$ cat src/rtl/inst_fetch_unit_if.sv
// Fetch unit bus bundle: imem request/response channel and the
// {pc, inst} output channel toward the core.
interface inst_fetch_unit_if #(
    parameter int WORD_LEN = 32
);
    logic                imem_req_valid;
    logic                imem_req_ready;
    logic [WORD_LEN-1:0] imem_req_addr;
    logic                imem_resp_valid;
    logic [WORD_LEN-1:0] imem_resp_data;
    logic                out_valid;
    logic                out_ready;
    logic [WORD_LEN-1:0] out_pc;
    logic [WORD_LEN-1:0] out_inst;

    modport master (
        output imem_req_valid,
        input  imem_req_ready,
        output imem_req_addr,
        input  imem_resp_valid,
        input  imem_resp_data,
        output out_valid,
        input  out_ready,
        output out_pc,
        output out_inst
    );

    modport slave (
        input  imem_req_valid,
        output imem_req_ready,
        input  imem_req_addr,
        output imem_resp_valid,
        output imem_resp_data,
        input  out_valid,
        output out_ready,
        input  out_pc,
        input  out_inst
    );
endinterface

$ cat src/rtl/inst_fetch_unit.sv
// Instruction fetch with credit-limited prefetch FIFO, redirect flush and halt.
// Optional trace output when IFU_FETCH_TRACE_EN is defined.
module inst_fetch_unit #(
    parameter int                   WORD_LEN       = 32,
    parameter int                   FIFO_DEPTH     = 4,
    parameter int                   FIFO_DEPTH_BIT = 2,
    parameter logic [WORD_LEN-1:0]  RESET_VECTOR   = '0
) (
    input  logic                clk,
    input  logic                rst,
    input  logic                halt,
    input  logic                redirect_valid,
    input  logic [WORD_LEN-1:0] redirect_pc,
    inst_fetch_unit_if.master   bus
);
    localparam int CW = FIFO_DEPTH_BIT + 1;
    localparam logic [CW-1:0] FULL = CW'(FIFO_DEPTH);
    localparam logic [CW:0] CREDIT = (CW + 1)'(FIFO_DEPTH);

    logic [WORD_LEN-1:0]       fetch_pc;
    logic [WORD_LEN-1:0]       resp_pc;
    logic [WORD_LEN-1:0]       pc_mem   [FIFO_DEPTH];
    logic [WORD_LEN-1:0]       inst_mem [FIFO_DEPTH];
    logic [FIFO_DEPTH_BIT-1:0] rd_ptr;
    logic [FIFO_DEPTH_BIT-1:0] wr_ptr;
    logic [CW-1:0]             fifo_count;
    logic [CW-1:0]             outstanding;
    logic [CW-1:0]             drop_cnt;

    logic                      in_flight_ok;
    logic                      req_fire;
    logic                      resp_take;
    logic                      push;
    logic                      pop;
    logic [WORD_LEN-1:0]       redirect_aligned;
    logic [CW-1:0]             drop_next;

    assign redirect_aligned = redirect_pc & ~WORD_LEN'(3);
    assign in_flight_ok = ({1'b0, fifo_count} + {1'b0, outstanding}) < CREDIT;

    assign bus.imem_req_valid = !rst && !halt && !redirect_valid && in_flight_ok;
    assign bus.imem_req_addr  = fetch_pc;

    assign req_fire  = bus.imem_req_valid && bus.imem_req_ready;
    assign resp_take = bus.imem_resp_valid && (outstanding != '0);
    assign push      = resp_take && (drop_cnt == '0) && !redirect_valid;
    assign pop       = bus.out_valid && bus.out_ready && !redirect_valid;
    assign drop_next = outstanding - CW'(resp_take);

    assign bus.out_valid = (fifo_count != '0);
    assign bus.out_pc    = bus.out_valid ? pc_mem[rd_ptr] : '0;
    assign bus.out_inst  = bus.out_valid ? inst_mem[rd_ptr] : '0;

    // PCs, FIFO pointers and credit counters
    always_ff @(posedge clk or posedge rst) begin
        if (rst) begin
            fetch_pc    <= RESET_VECTOR;
            resp_pc     <= RESET_VECTOR;
            rd_ptr      <= '0;
            wr_ptr      <= '0;
            fifo_count  <= '0;
            outstanding <= '0;
            drop_cnt    <= '0;
        end else begin
            outstanding <= outstanding + CW'(req_fire) - CW'(resp_take);
            if (redirect_valid) begin
                fetch_pc   <= redirect_aligned;
                resp_pc    <= redirect_aligned;
                rd_ptr     <= '0;
                wr_ptr     <= '0;
                fifo_count <= '0;
                drop_cnt   <= drop_next;
            end else begin
                if (req_fire)
                    fetch_pc <= fetch_pc + WORD_LEN'(4);
                if (resp_take && drop_cnt != '0)
                    drop_cnt <= drop_cnt - CW'(1);
                if (push) begin
                    resp_pc <= resp_pc + WORD_LEN'(4);
                    wr_ptr  <= wr_ptr + FIFO_DEPTH_BIT'(1);
                end
                if (pop)
                    rd_ptr <= rd_ptr + FIFO_DEPTH_BIT'(1);
                fifo_count <= fifo_count + CW'(push) - CW'(pop);
            end
        end
    end

    // FIFO payload storage, written at the tail on each accepted response
    always_ff @(posedge clk) begin
        if (push) begin
            pc_mem[wr_ptr]   <= resp_pc;
            inst_mem[wr_ptr] <= bus.imem_resp_data;
        end
    end

    // catch overflow and unsolicited responses, both memory-side bugs
    always_ff @(posedge clk) begin
        if (!rst) begin
            assert (!(push && fifo_count == FULL));
            assert (!(bus.imem_resp_valid && outstanding == '0));
        end
    end

`ifdef IFU_FETCH_TRACE_EN
    // trace consumed instructions and redirects
    always_ff @(posedge clk) begin
        if (!rst && pop)
            $display("fetch pc: %d inst: 0x%H", bus.out_pc, bus.out_inst);
        if (!rst && redirect_valid)
            $display("redirect -> %d drop: %0d", redirect_aligned, drop_next);
    end
`endif

endmodule

$ cat src/flat_wrapper.sv
// flat-port wrapper written by rule: the top's interface ports become plain ports
module inst_fetch_unit_flat 
#(
    parameter int                   WORD_LEN       = 32,
    parameter int                   FIFO_DEPTH     = 4,
    parameter int                   FIFO_DEPTH_BIT = 2,
    parameter logic [WORD_LEN-1:0]  RESET_VECTOR   = '0
)
  (clk, rst, halt, redirect_valid, redirect_pc, bus_imem_req_valid, bus_imem_req_ready, bus_imem_req_addr, bus_imem_resp_valid, bus_imem_resp_data, bus_out_valid, bus_out_ready, bus_out_pc, bus_out_inst);
  inst_fetch_unit_if #(.WORD_LEN(WORD_LEN)) bus_i ();
  input  logic clk;
  input  logic rst;
  input  logic halt;
  input  logic redirect_valid;
  input  logic [WORD_LEN-1:0] redirect_pc;
  output wire logic [$bits(bus_i.imem_req_valid)-1:0] bus_imem_req_valid;
  input wire logic [$bits(bus_i.imem_req_ready)-1:0] bus_imem_req_ready;
  output wire logic [$bits(bus_i.imem_req_addr)-1:0] bus_imem_req_addr;
  input wire logic [$bits(bus_i.imem_resp_valid)-1:0] bus_imem_resp_valid;
  input wire logic [$bits(bus_i.imem_resp_data)-1:0] bus_imem_resp_data;
  output wire logic [$bits(bus_i.out_valid)-1:0] bus_out_valid;
  input wire logic [$bits(bus_i.out_ready)-1:0] bus_out_ready;
  output wire logic [$bits(bus_i.out_pc)-1:0] bus_out_pc;
  output wire logic [$bits(bus_i.out_inst)-1:0] bus_out_inst;
  assign bus_imem_req_valid = bus_i.imem_req_valid;
  assign bus_i.imem_req_ready = bus_imem_req_ready;
  assign bus_imem_req_addr = bus_i.imem_req_addr;
  assign bus_i.imem_resp_valid = bus_imem_resp_valid;
  assign bus_i.imem_resp_data = bus_imem_resp_data;
  assign bus_out_valid = bus_i.out_valid;
  assign bus_i.out_ready = bus_out_ready;
  assign bus_out_pc = bus_i.out_pc;
  assign bus_out_inst = bus_i.out_inst;
  inst_fetch_unit #(.WORD_LEN(WORD_LEN), .FIFO_DEPTH(FIFO_DEPTH), .FIFO_DEPTH_BIT(FIFO_DEPTH_BIT), .RESET_VECTOR(RESET_VECTOR)) u_core (.clk(clk), .rst(rst), .halt(halt), .redirect_valid(redirect_valid), .redirect_pc(redirect_pc), .bus(bus_i));
endmodule
$ cat config.mk
export PLATFORM = asap7
export DESIGN_NAME = inst_fetch_unit_flat
export DESIGN_NICKNAME = d
export VERILOG_FILES = /design/src/rtl/inst_fetch_unit_if.sv /design/src/rtl/inst_fetch_unit.sv /design/src/flat_wrapper.sv
export SDC_FILE = /design/constraint.sdc
export NUM_CORES = 1
export LEC_CHECK = 0
export BUFFER_PORTS_ARGS = -buffer_cell BUFx4_ASAP7_75t_R
export CAP_MARGIN = 20
export CORE_ASPECT_RATIO = 1.1
export CORE_MARGIN = 1.5
export CORE_UTILIZATION = 60
export CORNER = TC
export DETAILED_ROUTE_END_ITERATION = 10
export GPL_TIMING_DRIVEN = 0
export PLACE_DENSITY = 0.8
export SLEW_MARGIN = 20
export SYNTH_ARGS = -nofsm -noshare
export SYNTH_HDL_FRONTEND = slang
export SYNTH_SLANG_ARGS = --single-unit
$ cat constraint.sdc
# times in ps, capacitances in fF
create_clock -name clk -period 391 [get_ports clk]
set_input_delay 58.65 -clock clk [delete_from_list [all_inputs] [get_ports clk]]
set_output_delay 58.65 -clock clk [all_outputs]
set_load 1 [all_outputs]
Yosys cells after proc, flatten, opt, wreduce, memory -nomap -nowiden
Memories as Yosys holds them, arrays and structs flattened.
Cells that the tools add are included.
Cells by class
  add/sub/neg operators: 11
  $mul: 0
  div/mod/pow operators: 0
  order comparisons: 1
  equality and inequality tests: 0
  shifts and indexed selects: 0
  muxes and demuxes: 15
  bitwise gates (word level): 0
  reduce and logical (&&, ||, !) cells: 21
Operator list (count)
  $mux W32: 6
  $add A32 B3 Y32 const B: 2
  $logic_and A1 B1 Y1: 10
  $mux W3: 3
  $reduce_bool A3 Y1: 3
  $sub A3 B1 Y3: 3
  $mux W2: 4
  $reduce_bool A2 Y1: 4
  $add A3 B1 Y3: 2
  $add A2 B1 Y2 const B: 2
  $add A3 B3 Y4: 1
  $lt A4 B3 Y1 const B: 1
  $logic_not A1 Y1: 3
  $logic_not A3 Y1: 1
  $sub A3 B1 Y3 const B: 1
  $mux W1: 2
Storage, ports and cells
  bits in registers: 77
  bits in latches: 0
  RAM bits: 256
  bits in read-only memories: 0
  input port bits: 71
  memories: 2
Memory list
  u_core.inst_mem: words 4, bits a word 32, read ports 1, clocked after memory_dff 0, wr ports 1, line inst_fetch_unit.sv:23  | logic [WORD_LEN-1:0] inst_mem [FIFO_DEPTH];
  u_core.pc_mem: words 4, bits a word 32, read ports 1, clocked after memory_dff 0, wr ports 1, line inst_fetch_unit.sv:22  | logic [WORD_LEN-1:0] pc_mem [FIFO_DEPTH];

Longest topological paths before layout
Gate-level depths: netlist of run 1.
  depth in word-level cells: 7
  mapped depth: 8
  gate-level depth less buffers: 5

Least setup slack after synthesis of run 1
OpenSTA, ideal clock, no wires.
  kind: reg2reg
  from: reg u_core.resp_pc[5]
  to: reg u_core.resp_pc[17]
  arrival: 307.3 ps
  data required time: 371.9 ps
  setup slack: 64.6 ps
  stages on the path, launching flop included: 7
  path buffers: 1
  period minus slack after synthesis: 326.4 ps
  cells stage by stage: DFFASRHQNx1 > OR4x2 > OR4x1 > BUFx6f > OR4x1 > XOR2x2 > AO21x1
On the way
  cells in the longest elaborated chain, start to end: 3
Ends and longest elaborated chain
  start: declaration: line inst_fetch_unit.sv:21  | logic [WORD_LEN-1:0] resp_pc;
  start signal: assignment: line inst_fetch_unit.sv:68  | resp_pc <= redirect_aligned;
  start signal: assignment: line inst_fetch_unit.sv:79  | resp_pc <= resp_pc + WORD_LEN'(4);
  $add A32 B3 Y32: line inst_fetch_unit.sv:79
  $mux W32: line inst_fetch_unit.sv:78  | if (push) begin
  $mux W32: line inst_fetch_unit.sv:66  | if (redirect_valid) begin
Every way passes these cells. The select of a mux whose other input is x is not followed.
A chain may end at the register's enable or synchronous reset.

Worst setup path after layout of run 1
  from: reg u_core.rd_ptr[0]
  to: out bus_out_pc[26]
On the way
  cells in the longest elaborated chain, start to end: 2
Ends and longest elaborated chain
  start: declaration: line inst_fetch_unit.sv:24  | logic [FIFO_DEPTH_BIT-1:0] rd_ptr;
  start signal: assignment: line inst_fetch_unit.sv:83  | rd_ptr <= rd_ptr + FIFO_DEPTH_BIT'(1);
  $mem_v2 Z4 W32
  $mux W32: line inst_fetch_unit.sv:51  | assign bus.out_pc = bus.out_valid ? pc_mem[rd_ptr] : '0;
  end: declaration: line flat_wrapper.sv:23  | output wire logic [$bits(bus_i.out_pc)-1:0] bus_out_pc;
Every way passes these cells.

==> results of run 1 <==
sequential cells by signal, indices dropped and copies added, names as in the netlist:
name                      cells
u_core.bus.imem_req_addr     30
u_core.inst_mem             128
u_core.wr_ptr                 2
u_core.outstanding            3
u_core.fifo_count             3
u_core.drop_cnt               3
u_core.pc_mem               120
u_core.rd_ptr                 2
u_core.resp_pc               30
power breakdown:
part / internal [µW] / total [µW] / switching, µW / leakage [µW]
clock network: 444 / 786 / 342 / 0.0124
registers: 1310 / 1450 / 147 / 0.0671
logic: 773 / 1350 / 576 / 0.193
cell type report:
class                      count  area (µm²)
clock buffer                  66        9.45
tap                          152        4.43
inverter                     176        7.76
clock inverter                 2       0.117
fill                        1965         109
timing repair inverter         1      0.0437
tie                           77        3.37
multi-input combinational   1156         116
timing repair buffer         225        22.7
buffer                       158        14.6
sequential                   321         100
layer usage:
| metal | vias up | routed length [µm] |
|---|---|---|
| M3 | 1145 | 2760 |
| M5 | 0 | 119 |
| M6 | 0 | 0 |
| M1 | 6677 | - |
| M4 | 126 | 608 |
| M2 | 9550 | 1900 |
| M7 | - | 0 |
cell families after synthesis:
group	Yosys count
flops	321
xor+xnor	26
buf+inv	335
other cells	2
fa+ha+maj	2
simple gates	566
compound gates	562
cell usage after synthesis (all sizes together), types with 17 or more instances:
library cell | count | share of area
OR3 | 33 | 0.012
AND3 | 17 | 0.0063
OR2 | 23 | 0.0086
NAND2 | 202 | 0.075
DFFHQN | 248 | 0.31
AOI21 | 54 | 0.027
AND2 | 145 | 0.054
BUF | 159 | 0.051
OR4 | 29 | 0.013
OA21 | 140 | 0.061
OA211 | 126 | 0.063
DFFASRHQN | 73 | 0.12
NOR2 | 82 | 0.031
AO21 | 189 | 0.070
INV | 176 | 0.033
worst max path at each step:
| stage | start | slack [ps] | to |
|---|---|---|---|
| 4_1_cts | u_core.rd_ptr[0]$_DFFE_PP0P_ | -9 | bus_out_pc[31] |
| 3_5_place_dp | redirect_valid | 35 | u_core.inst_mem[2][25]$_DFFE_PP_ |
| 6_report | u_core.rd_ptr[0]$_DFFE_PP0P_ | -5 | bus_out_pc[26] |
| 3_3_place_gp | redirect_valid | 35 | u_core.inst_mem[2][28]$_DFFE_PP_ |
| 2_1_floorplan | u_core.resp_pc[5]$_DFFE_PP0P_ | 65 | u_core.resp_pc[17]$_DFFE_PP0P_ |
| 5_1_grt | u_core.rd_ptr[0]$_DFFE_PP0P_ | -19 | bus_out_pc[26] |
stage by stage:
| stage | hold slack (ps) | instance area, µm² | util |
|---|---|---|---|
| after floorplan | 52.1 | 238 | - |
| after global placement | 53.1 | 259 | 0.670 |
| after detailed placement | 53.6 | 260 | 0.672 |
| after CTS | 0.0861 | 277 | 0.715 |
| after global routing | 0.0345 | 278 | 0.719 |
| final | 7.44 | 278 | 0.719 |
worst reg2reg max path, stage delays in order, from the launching register on:
cell and delay [ps]:
DFFASRHQNx1 55, BUFx2 34, NAND3x1 37, AND4x1 50, AND3x1 28, BUFx2 33, BUFx2 41, BUFx2 40
AO21x1 28
timing repair:
action                                  CTS  global route
gates resized for setup                 108            26
endpoints found under the setup margin   63            62
hold buffers                             49             6
pin swaps                                 0             8
setup buffers                             2             2
endpoints found under the hold margin   110            14
gates cloned                              2             2
==> out/metrics.yaml, run 1 <==
status: "finished, violations left"
violations: "negative setup slack"
grt_pass1_vias: 16100
cpMaxStageDelayCell: "DFFASRHQNx1"
synth_xor_area_frac: 0.0177
path_depth: 7
routed_via_density: 7.50
cts_sinks: 321
synth_area_um2: 235
dp.cells: 2204
die_x_um: 21.9
maxCapViolations: 0
synth-compound-area-share: 0.254
power_density_mw_per_mm2: 12900
power.leakage_uw: 0.272
report.power.total_uw: 3590
rsz0062_at_grt: "true"
drive_gt1_frac: 0.428
cpMostUsedCell: "BUFx6f"
m2_usage: 0.273
antenna_left: 0
cp_slowest_stage_delay_ps: 62
io_buffer_count: 161
die_area_um2: 520
nets: 2226
hold_viol_final: 0
slew_viol_final: 0
layout_common_cells: "DFFHQNx1 (248), NAND2x1 (197), AO21x1 (189), BUFx2 (186), INVx1 (176)"
wl_um: 5390
clock_skew_ps: 7.64
layout_commonest_cell: "DFFHQNx1"
yosysUniqueCellTypes: 34
crit_fanout: 8
worst_ep_arrival_time_ps: 338
overflow: 0
tns_ps: -179
min_from: "redirect_pc[7]"
worstReg2RegStart: "u_core.outstanding[0]$_DFF_PP0_"
timing.final.ws_setup_ps: -5.41
min_delay_path_depth: 3
worst_pin_slew_ps: 87.8
dr.pass1.iters: 5
ys_warn_count: 1
period_needed_ps: 396
preCtsSetupSlack_ps: 34.7
grt_pass1_wl_um: 8340
peakVddDrop_mv: 4.34
die_height_um: 23.8
rows: 76
cts_tree: "done"
crit_type: "register to primary output"
grt_start_max_net_pins: 30
synth_seq_area_share: 0.426
vias: 17500
final-setup-viol-count: 56
holdPathEnd: "u_core.resp_pc[7]$_DFFE_PP0P_"
core_area_um2: 387
path_buf_inv: 4
synthSimpleGateAreaFrac: 0.218
finalNonFillerCells: 2334
grt_use_total: 0.122
drc: 0
synth_comb_area_leader: "compound AO/OA/AOI/OAI gates"
path_delay_family: "buffers and inverters"
avgSynthCellArea_um2: 0.130
wire_per_inst_um: 2.31
timing.rr.end: "u_core.inst_mem[2][25]$_DFFE_PP_"
cts_buffers: 39
worstSetupEndpointType: "primary output"
holdCritPathClass: "input pin to register"
initial_core_util: 0.608
maxSlewHeadroom: 0.726
clk_latency_ps: 98
reg2reg_depth: 8
hpwl_um: 3950
grtUsagem4: 0.0312
root_buffer: "BUFx4"
area_delta_synth_final_pct: 18.3
finalCritPeriodShare: 1.01
m3_usage: 0.268
netlist_instances: 1814
cp-start-kind: "register"
fmax_mhz: 2520
place_congestion: 0.577
ys_async_sr_fraction: 0.227
io_pins: 169
path_cells: "BUFx6f -> BUFx12f -> BUFx6f -> NAND2x1 -> OA211x2 -> OA21x2 -> BUFx4"
synthAdderAreaFrac: 0.00112
synthFlopType: "DFFHQNx1"
clockBufferDepth: 3
worstPathRequired_ps: 332
clk_pin_slew_ps: 15
r2r_setup_slack_ps: 29
top_usage_layer: "M2"
htree_num_levels: 2
ys_ff_latch: 321
drt_iter0_drc: 394
antenna_cells: 0
Power figures use the tool's default switching activity.
==> run 2: changes to the inputs <==
--- a/config.mk
+++ b/config.mk
@@ -11,9 +11,11 @@
 export CORE_MARGIN = 1.5
 export CORE_UTILIZATION = 60
 export CORNER = TC
+export CTS_CLUSTER_SIZE = 28
 export DETAILED_ROUTE_END_ITERATION = 10
 export GPL_TIMING_DRIVEN = 0
 export PLACE_DENSITY = 0.8
+export RECOVER_POWER = 50
 export SLEW_MARGIN = 20
 export SYNTH_ARGS = -nofsm -noshare
 export SYNTH_HDL_FRONTEND = slang
==> out/metrics.yaml, run 2 (synthesized netlist as in run 1, its figures left out) <==
status: "finished, violations left"
violations: "negative setup slack"
crit_start: "u_core.rd_ptr[0]$_DFFE_PP0P_"
die_area_um2: 520  # unchanged
path_cells: "BUFx6f -> BUFx12f -> BUFx12f -> NAND2x1 -> OA211x2 -> OA21x2 -> BUFx4"
p_seq_frac: 0.405  # about the same
intPower_uw: 2520  # about the same
reg_top3: "u_core.inst_mem (128), u_core.pc_mem (120)"
wl_um: 5380  # -0.15%
largest_reg_flops: 128  # unchanged
cts_buffers: 39  # unchanged
timing.final.ws_setup_ps: -5.79  # -0.384 ps
io_buffer_count: 161  # unchanged
grt_pass1_wl_um: 8340  # unchanged
maxCapViolations: 0  # unchanged
grt_pass1_vias: 16100  # unchanged
largest_register: "u_core.inst_mem"
area_delta_synth_final_pct: 18.1
slew_viol_final: 0  # unchanged
crit_type: "register to primary output"
cpMaxStageDelayCell: "DFFASRHQNx1"
cp_slowest_stage_delay_ps: 62  # about the same
crit_fanout: 8  # unchanged
die_height_um: 23.8  # unchanged
antenna_left: 0  # unchanged
worstPathRequired_ps: 332  # about the same
hold_ws_ps: 7.42  # -0.0192 ps
hold_viol_final: 0  # unchanged
period_needed_ps: 397  # +0.384 ps
root_buffer: "BUFx4"
cpMostUsedCell: "BUFx12f"
clk_latency_ps: 98  # about the same
io_pins: 169  # unchanged
worst_pin_slew_ps: 219  # +131 ps
grt_start_max_net_pins: 30  # unchanged
clk_pin_slew_ps: 15  # about the same
min_from: "redirect_pc[7]"
peakVddDrop_mv: 4.34  # about the same
finalCritPeriodShare: 1.01  # about the same
wire_per_inst_um: 2.30  # -0.15%
pwr-share-clk: 0.219  # about the same
holdCritPathClass: "input pin to register"
cts_sinks: 321  # unchanged
r2r_setup_slack_ps: 25  # -4 ps
comb_power_share: 0.376  # about the same
layout_commonest_cell: "DFFHQNx1"
antenna_cells: 0  # unchanged
nets: 2226  # unchanged
p_sw_frac: 0.297  # about the same
drt_iter0_drc: 411  # +4.3%
place_congestion: 0.577  # unchanged
power.leakage_uw: 0.271  # -0.50%
cts_tree: "done"
grt_use_total: 0.122  # unchanged
hpwl_um: 3950  # unchanged
multiInputGateArea_um2: 116  # unchanged
clockBufferDepth: 3  # unchanged
preCtsSetupSlack_ps: 34.7  # unchanged
maxSlewHeadroom: 0.315  # -0.410
layout_common_cells: "DFFHQNx1 (248), NAND2x1 (197), BUFx2 (193), AO21x1 (189), INVx1 (177)"
routed_via_density: 7.43  # -0.92%
worstReg2RegStart: "u_core.outstanding[0]$_DFF_PP0_"
core_area_um2: 387  # unchanged
worst_ep_arrival_time_ps: 338  # about the same
die_x_um: 21.9  # unchanged
cp-start-kind: "register"
final-setup-viol-count: 58  # +3.6%
fillers: 1973  # +0.41%
clock_skew_ps: 7.51  # -0.127 ps
tns_ps: -174  # +5.12 ps
initial_core_util: 0.608  # unchanged
report.power.total_uw: 3590  # about the same
ff_latch_area_um2: 100  # unchanged
overflow: 0  # unchanged
htree_num_levels: 2  # unchanged
p_sw_uw: 1060  # -0.11%
vias: 17300  # -0.92%
power_density_mw_per_mm2: 12900  # +0.13%
dr.pass1.iters: 4  # -1
rsz0062_at_grt: "true"
fmax_mhz: 2520  # about the same
worstSetupEndpointType: "primary output"
drive_gt1_frac: 0.427  # -0.000458
drc: 0  # unchanged
rows: 76  # unchanged
==> run 2: layout make-up <==
type	count	share of cell area
Inverter	176	0.0278
Timing Repair Buffer	225	0.0802
Multi-Input combinational cell	1156	0.417
Buffer	158	0.0523
Sequential cell	321	0.360
Clock inverter	2	0.000420
Tie cell	77	0.0121
Timing Repair inverter	1	0.000158
Tap cell	152	0.0160
Clock buffer	66	0.0340
==> run 2: path summary, 6_finish.rpt <==
kind / to / cells past startpoint
max: bus_out_pc[28] / 7
min: u_core.resp_pc[7]$_DFFE_PP0P_ / 3
max reg2reg: u_core.inst_mem[0][21]$_DFFE_PP_ / 8
min reg2reg: u_core.pc_mem[2][22]$_DFFE_PP_ / 1
max in group asynchronous: u_core.resp_pc[9]$_DFFE_PP0P_ / 6
min in group asynchronous: u_core.fifo_count[0]$_DFF_PP0_ / 4
==> run 2: repair_timing <==
item / 4_1_cts / 5_1_grt
hold buffers: 49 / 6
setup buffers: 2 / 2
setup endpoints to repair: 63 / 62
cloned: 2 / 2
resized for setup: 108 / 26
pin swaps: 0 / 8
hold endpoints to repair: 110 / 14
==> run 2: power groups by stage <==
stage	Clock (µW)	Sequential (µW)	Combinational, µW
after floorplan	0	1460	937
after global placement	0	1480	1220
after detailed placement	0	1480	1230
after CTS	790	1450	1320
after global routing	824	1460	1400
final	786	1450	1350
==> run 2: through the flow <==
| stage | instances | utilization | area [µm²] |
|---|---|---|---|
| after floorplan | 1889 | - | 238 |
| after global placement | 2202 | 0.670 | 259 |
| after detailed placement | 2204 | 0.672 | 260 |
| after CTS | 2325 | 0.715 | 277 |
| after global routing | 2334 | 0.718 | 277 |
| final | 2334 | 0.718 | 277 |
==> run 2: worst max-delay path, delay by kind of cell (launching register included) <==
family	cells	cell delay, ps
AOI/OAI and AO/OA	2	60
buffers and inverters	4	100
DFF	1	62
and+or+nand+nor	1	9
==> run 2: per-layer routing <==
metal | vias to the layer above | global-route usage | routed length [µm]
M5 | 0 | 0.0194 | 120
M4 | 125 | 0.0312 | 604
M7 | - | 0 | 0
M1 | 6677 | - | -
M2 | 9414 | 0.273 | 1890
M6 | 0 | 0 | 0
M3 | 1121 | 0.268 | 2760
==> run 3: changes to the inputs <==
--- a/config.mk
+++ b/config.mk
@@ -7,9 +7,11 @@
 export LEC_CHECK = 0
 export BUFFER_PORTS_ARGS = -buffer_cell BUFx4_ASAP7_75t_R
 export CAP_MARGIN = 20
+export CELL_PAD_IN_SITES_DETAIL_PLACEMENT = 2
+export CELL_PAD_IN_SITES_GLOBAL_PLACEMENT = 2
 export CORE_ASPECT_RATIO = 1.1
 export CORE_MARGIN = 1.5
-export CORE_UTILIZATION = 60
+export CORE_UTILIZATION = 40
 export CORNER = TC
 export CTS_CLUSTER_SIZE = 28
 export DETAILED_ROUTE_END_ITERATION = 10
==> constraint.sdc (replaced) <==
# times in ps, capacitances in fF
create_clock -name clk -period 390 [get_ports clk]
set_input_delay 58.5 -clock clk [delete_from_list [all_inputs] [get_ports clk]]
set_output_delay 58.5 -clock clk [all_outputs]
set_load 1 [all_outputs]
==> out/metrics.yaml, run 3 (synthesized netlist as in run 1, its figures left out) <==
status: "finished, violations left"
violations: "negative setup slack"
initial_core_util: 0.406  # -0.202
nets: 2194  # -1.4%
crit_fanout: 10  # +2
reg_top3: "u_core.inst_mem (128), u_core.pc_mem (120)"
ff_latch_area_um2: 100  # unchanged
die_height_um: 28.4  # +20%
core_area_um2: 579  # +50%
place_congestion: 0.560  # -2.9%
die_area_um2: 742  # +43%
drt_iter0_drc: 379  # -7.8%
grt_use_total: 0.101  # -0.0207
path_cells: "BUFx6f -> BUFx12f -> BUFx12f -> NAND2x1 -> OA211x2 -> OA21x2 -> BUFx4"
grt_pass1_vias: 17000  # +5.3%
power.leakage_uw: 0.269  # -0.50%
cp-start-kind: "register"
antenna_cells: 0  # unchanged
finalNonFillerCells: 2321  # -0.56%
io_pins: 169  # unchanged
largest_register: "u_core.inst_mem"
cp_slowest_stage_delay_ps: 65  # +3 ps
hold_viol_final: 0  # unchanged
clockBufferDepth: 3  # unchanged
multiInputGateArea_um2: 115  # -0.21%
hpwl_um: 4740  # +20%
dp.cells: 2238  # +1.5%
worst_pin_slew_ps: 205  # -14.5 ps
worstSetupEndpointType: "primary output"
wl_um: 6380  # +19%
routed_via_density: 7.44  # +0.16%
m2Wirelength_um: 2510  # +33%
drive_gt1_frac: 0.413  # -0.0140
cpMostUsedCell: "BUFx12f"
overflow: 0  # unchanged
drc: 0  # unchanged
tns_ps: -341  # -167 ps
layout_commonest_cell: "DFFHQNx1"
fillers: 3773  # +91%
holdCritPathClass: "input pin to register"
crit_type: "register to primary output"
clock_skew_ps: 9.52  # +2.01 ps
maxSlewHeadroom: 0.360  # +0.0453
cpMaxStageDelayCell: "DFFASRHQNx1"
power_density_mw_per_mm2: 13000  # +0.71%
rsz0062_at_grt: "true"
grt_start_max_net_pins: 33  # +10%
final-setup-viol-count: 57  # -1.7%
largest_reg_flops: 128  # unchanged
wire_per_inst_um: 2.75  # +19%
path_delay_family: "buffers and inverters"
peakVddDrop_mv: 3.58  # -17%
area_delta_synth_final_pct: 17.4
htree_num_levels: 1  # -1
io_buffer_count: 161  # unchanged
clk_pin_slew_ps: 18  # +2 ps
clk_latency_ps: 90  # -7 ps
cts_tree: "done"
hold_ws_ps: 4.46  # -2.96 ps
worstPathRequired_ps: 332  # about the same
dr.pass1.iters: 6  # +2
timing.final.ws_setup_ps: -10.2  # -4.37 ps
wl_m4_um: 400  # -34%
fmax_mhz: 2500
grt_pass1_wl_um: 9600  # +15%
cts_buffers: 19  # -51%
cts_sinks: 321  # unchanged
rows: 93  # +22%
path_buf_inv: 4  # unchanged
antenna_left: 0  # unchanged
layout_common_cells: "DFFHQNx1 (248), NAND2x1 (201), AO21x1 (189), INVx1 (175), BUFx2 (170)"
routed-wl-m3_um: 3340  # +21%
finalCritPeriodShare: 1.03
maxCapViolations: 0  # unchanged
root_buffer: "BUFx8"
vias: 17300  # -0.40%
die_x_um: 26.1  # +19%
slew_viol_final: 0  # unchanged
period_needed_ps: 400
worst_ep_arrival_time_ps: 342  # +4 ps
[run 3: cell types whose count changed in the layout (fill, tap and decap cells not counted), sizes merged]
cell  delta
BUF     -47
[run 3: layout make-up]
type / instances / area share
multi-input cells: 1156 / 0.418
flip-flops and latches: 321 / 0.363
repair buffers: 213 / 0.0781
plain buffers: 159 / 0.0521
clock buffers: 30 / 0.0285
inverters: 176 / 0.0280
well taps: 186 / 0.0197
tie cells: 77 / 0.0122
clock inverters: 3 / 0.000846
[run 3: power by group]
group | internal (µW) | switching [µW]
Combinational | 767 | 590
Sequential | 1310 | 147
Clock | 425 | 353
Total | 2500 | 1090
[run 3: per-layer routing]
metal,share of wire,track usage,vias up
M6,0,0,0
M1,-,-,6598
M5,0.021,0.0150,0
M4,0.063,0.0199,106
M2,0.39,0.223,9922
M3,0.52,0.230,642
M7,0,0,-
[run 3: worst paths after layout]
kind | start | endpoint | slack (ps) | depth (start not counted)
setup / recovery | u_core.rd_ptr[0]$_DFFE_PP0P_ | bus_out_pc[8] | -10 | 7
hold / removal | redirect_pc[16] | u_core.bus.imem_req_addr[16]$_DFFE_PP0P_ | 4 | 2
setup reg to reg | u_core.outstanding[0]$_DFF_PP0_ | u_core.inst_mem[0][21]$_DFFE_PP_ | 13 | 8
hold reg to reg | u_core.pc_mem[2][9]$_DFFE_PP_ | u_core.pc_mem[2][9]$_DFFE_PP_ | 53 | 1
max in group asynchronous | rst | u_core.resp_pc[5]$_DFFE_PP0P_ | 193 | 4
min in group asynchronous | rst | u_core.bus.imem_req_addr[30]$_DFFE_PP0P_ | 43 | 3
[run 3: through the flow]
step / area (µm²) / setup WS, ps / total power [µW] / utilization
after floorplan: 238 / 63.6 / 2410 / -
after global placement: 260 / 23.9 / 2730 / 0.449
after detailed placement: 261 / 19.0 / 2750 / 0.450
after CTS: 276 / -8.64 / 3610 / 0.477
after global routing: 276 / -19.0 / 3700 / 0.476
final: 276 / -10.2 / 3590 / 0.476
[run 3: repair_timing]
item / in CTS / in global routing
setup buffers: 2 / 0
resized for setup: 111 / 5
endpoints found under the setup margin: 63 / 62
cloned: 6 / 0
pin swaps: 8 / 0
endpoints found under the hold margin: 94 / 0
hold buffers: 42 / 0
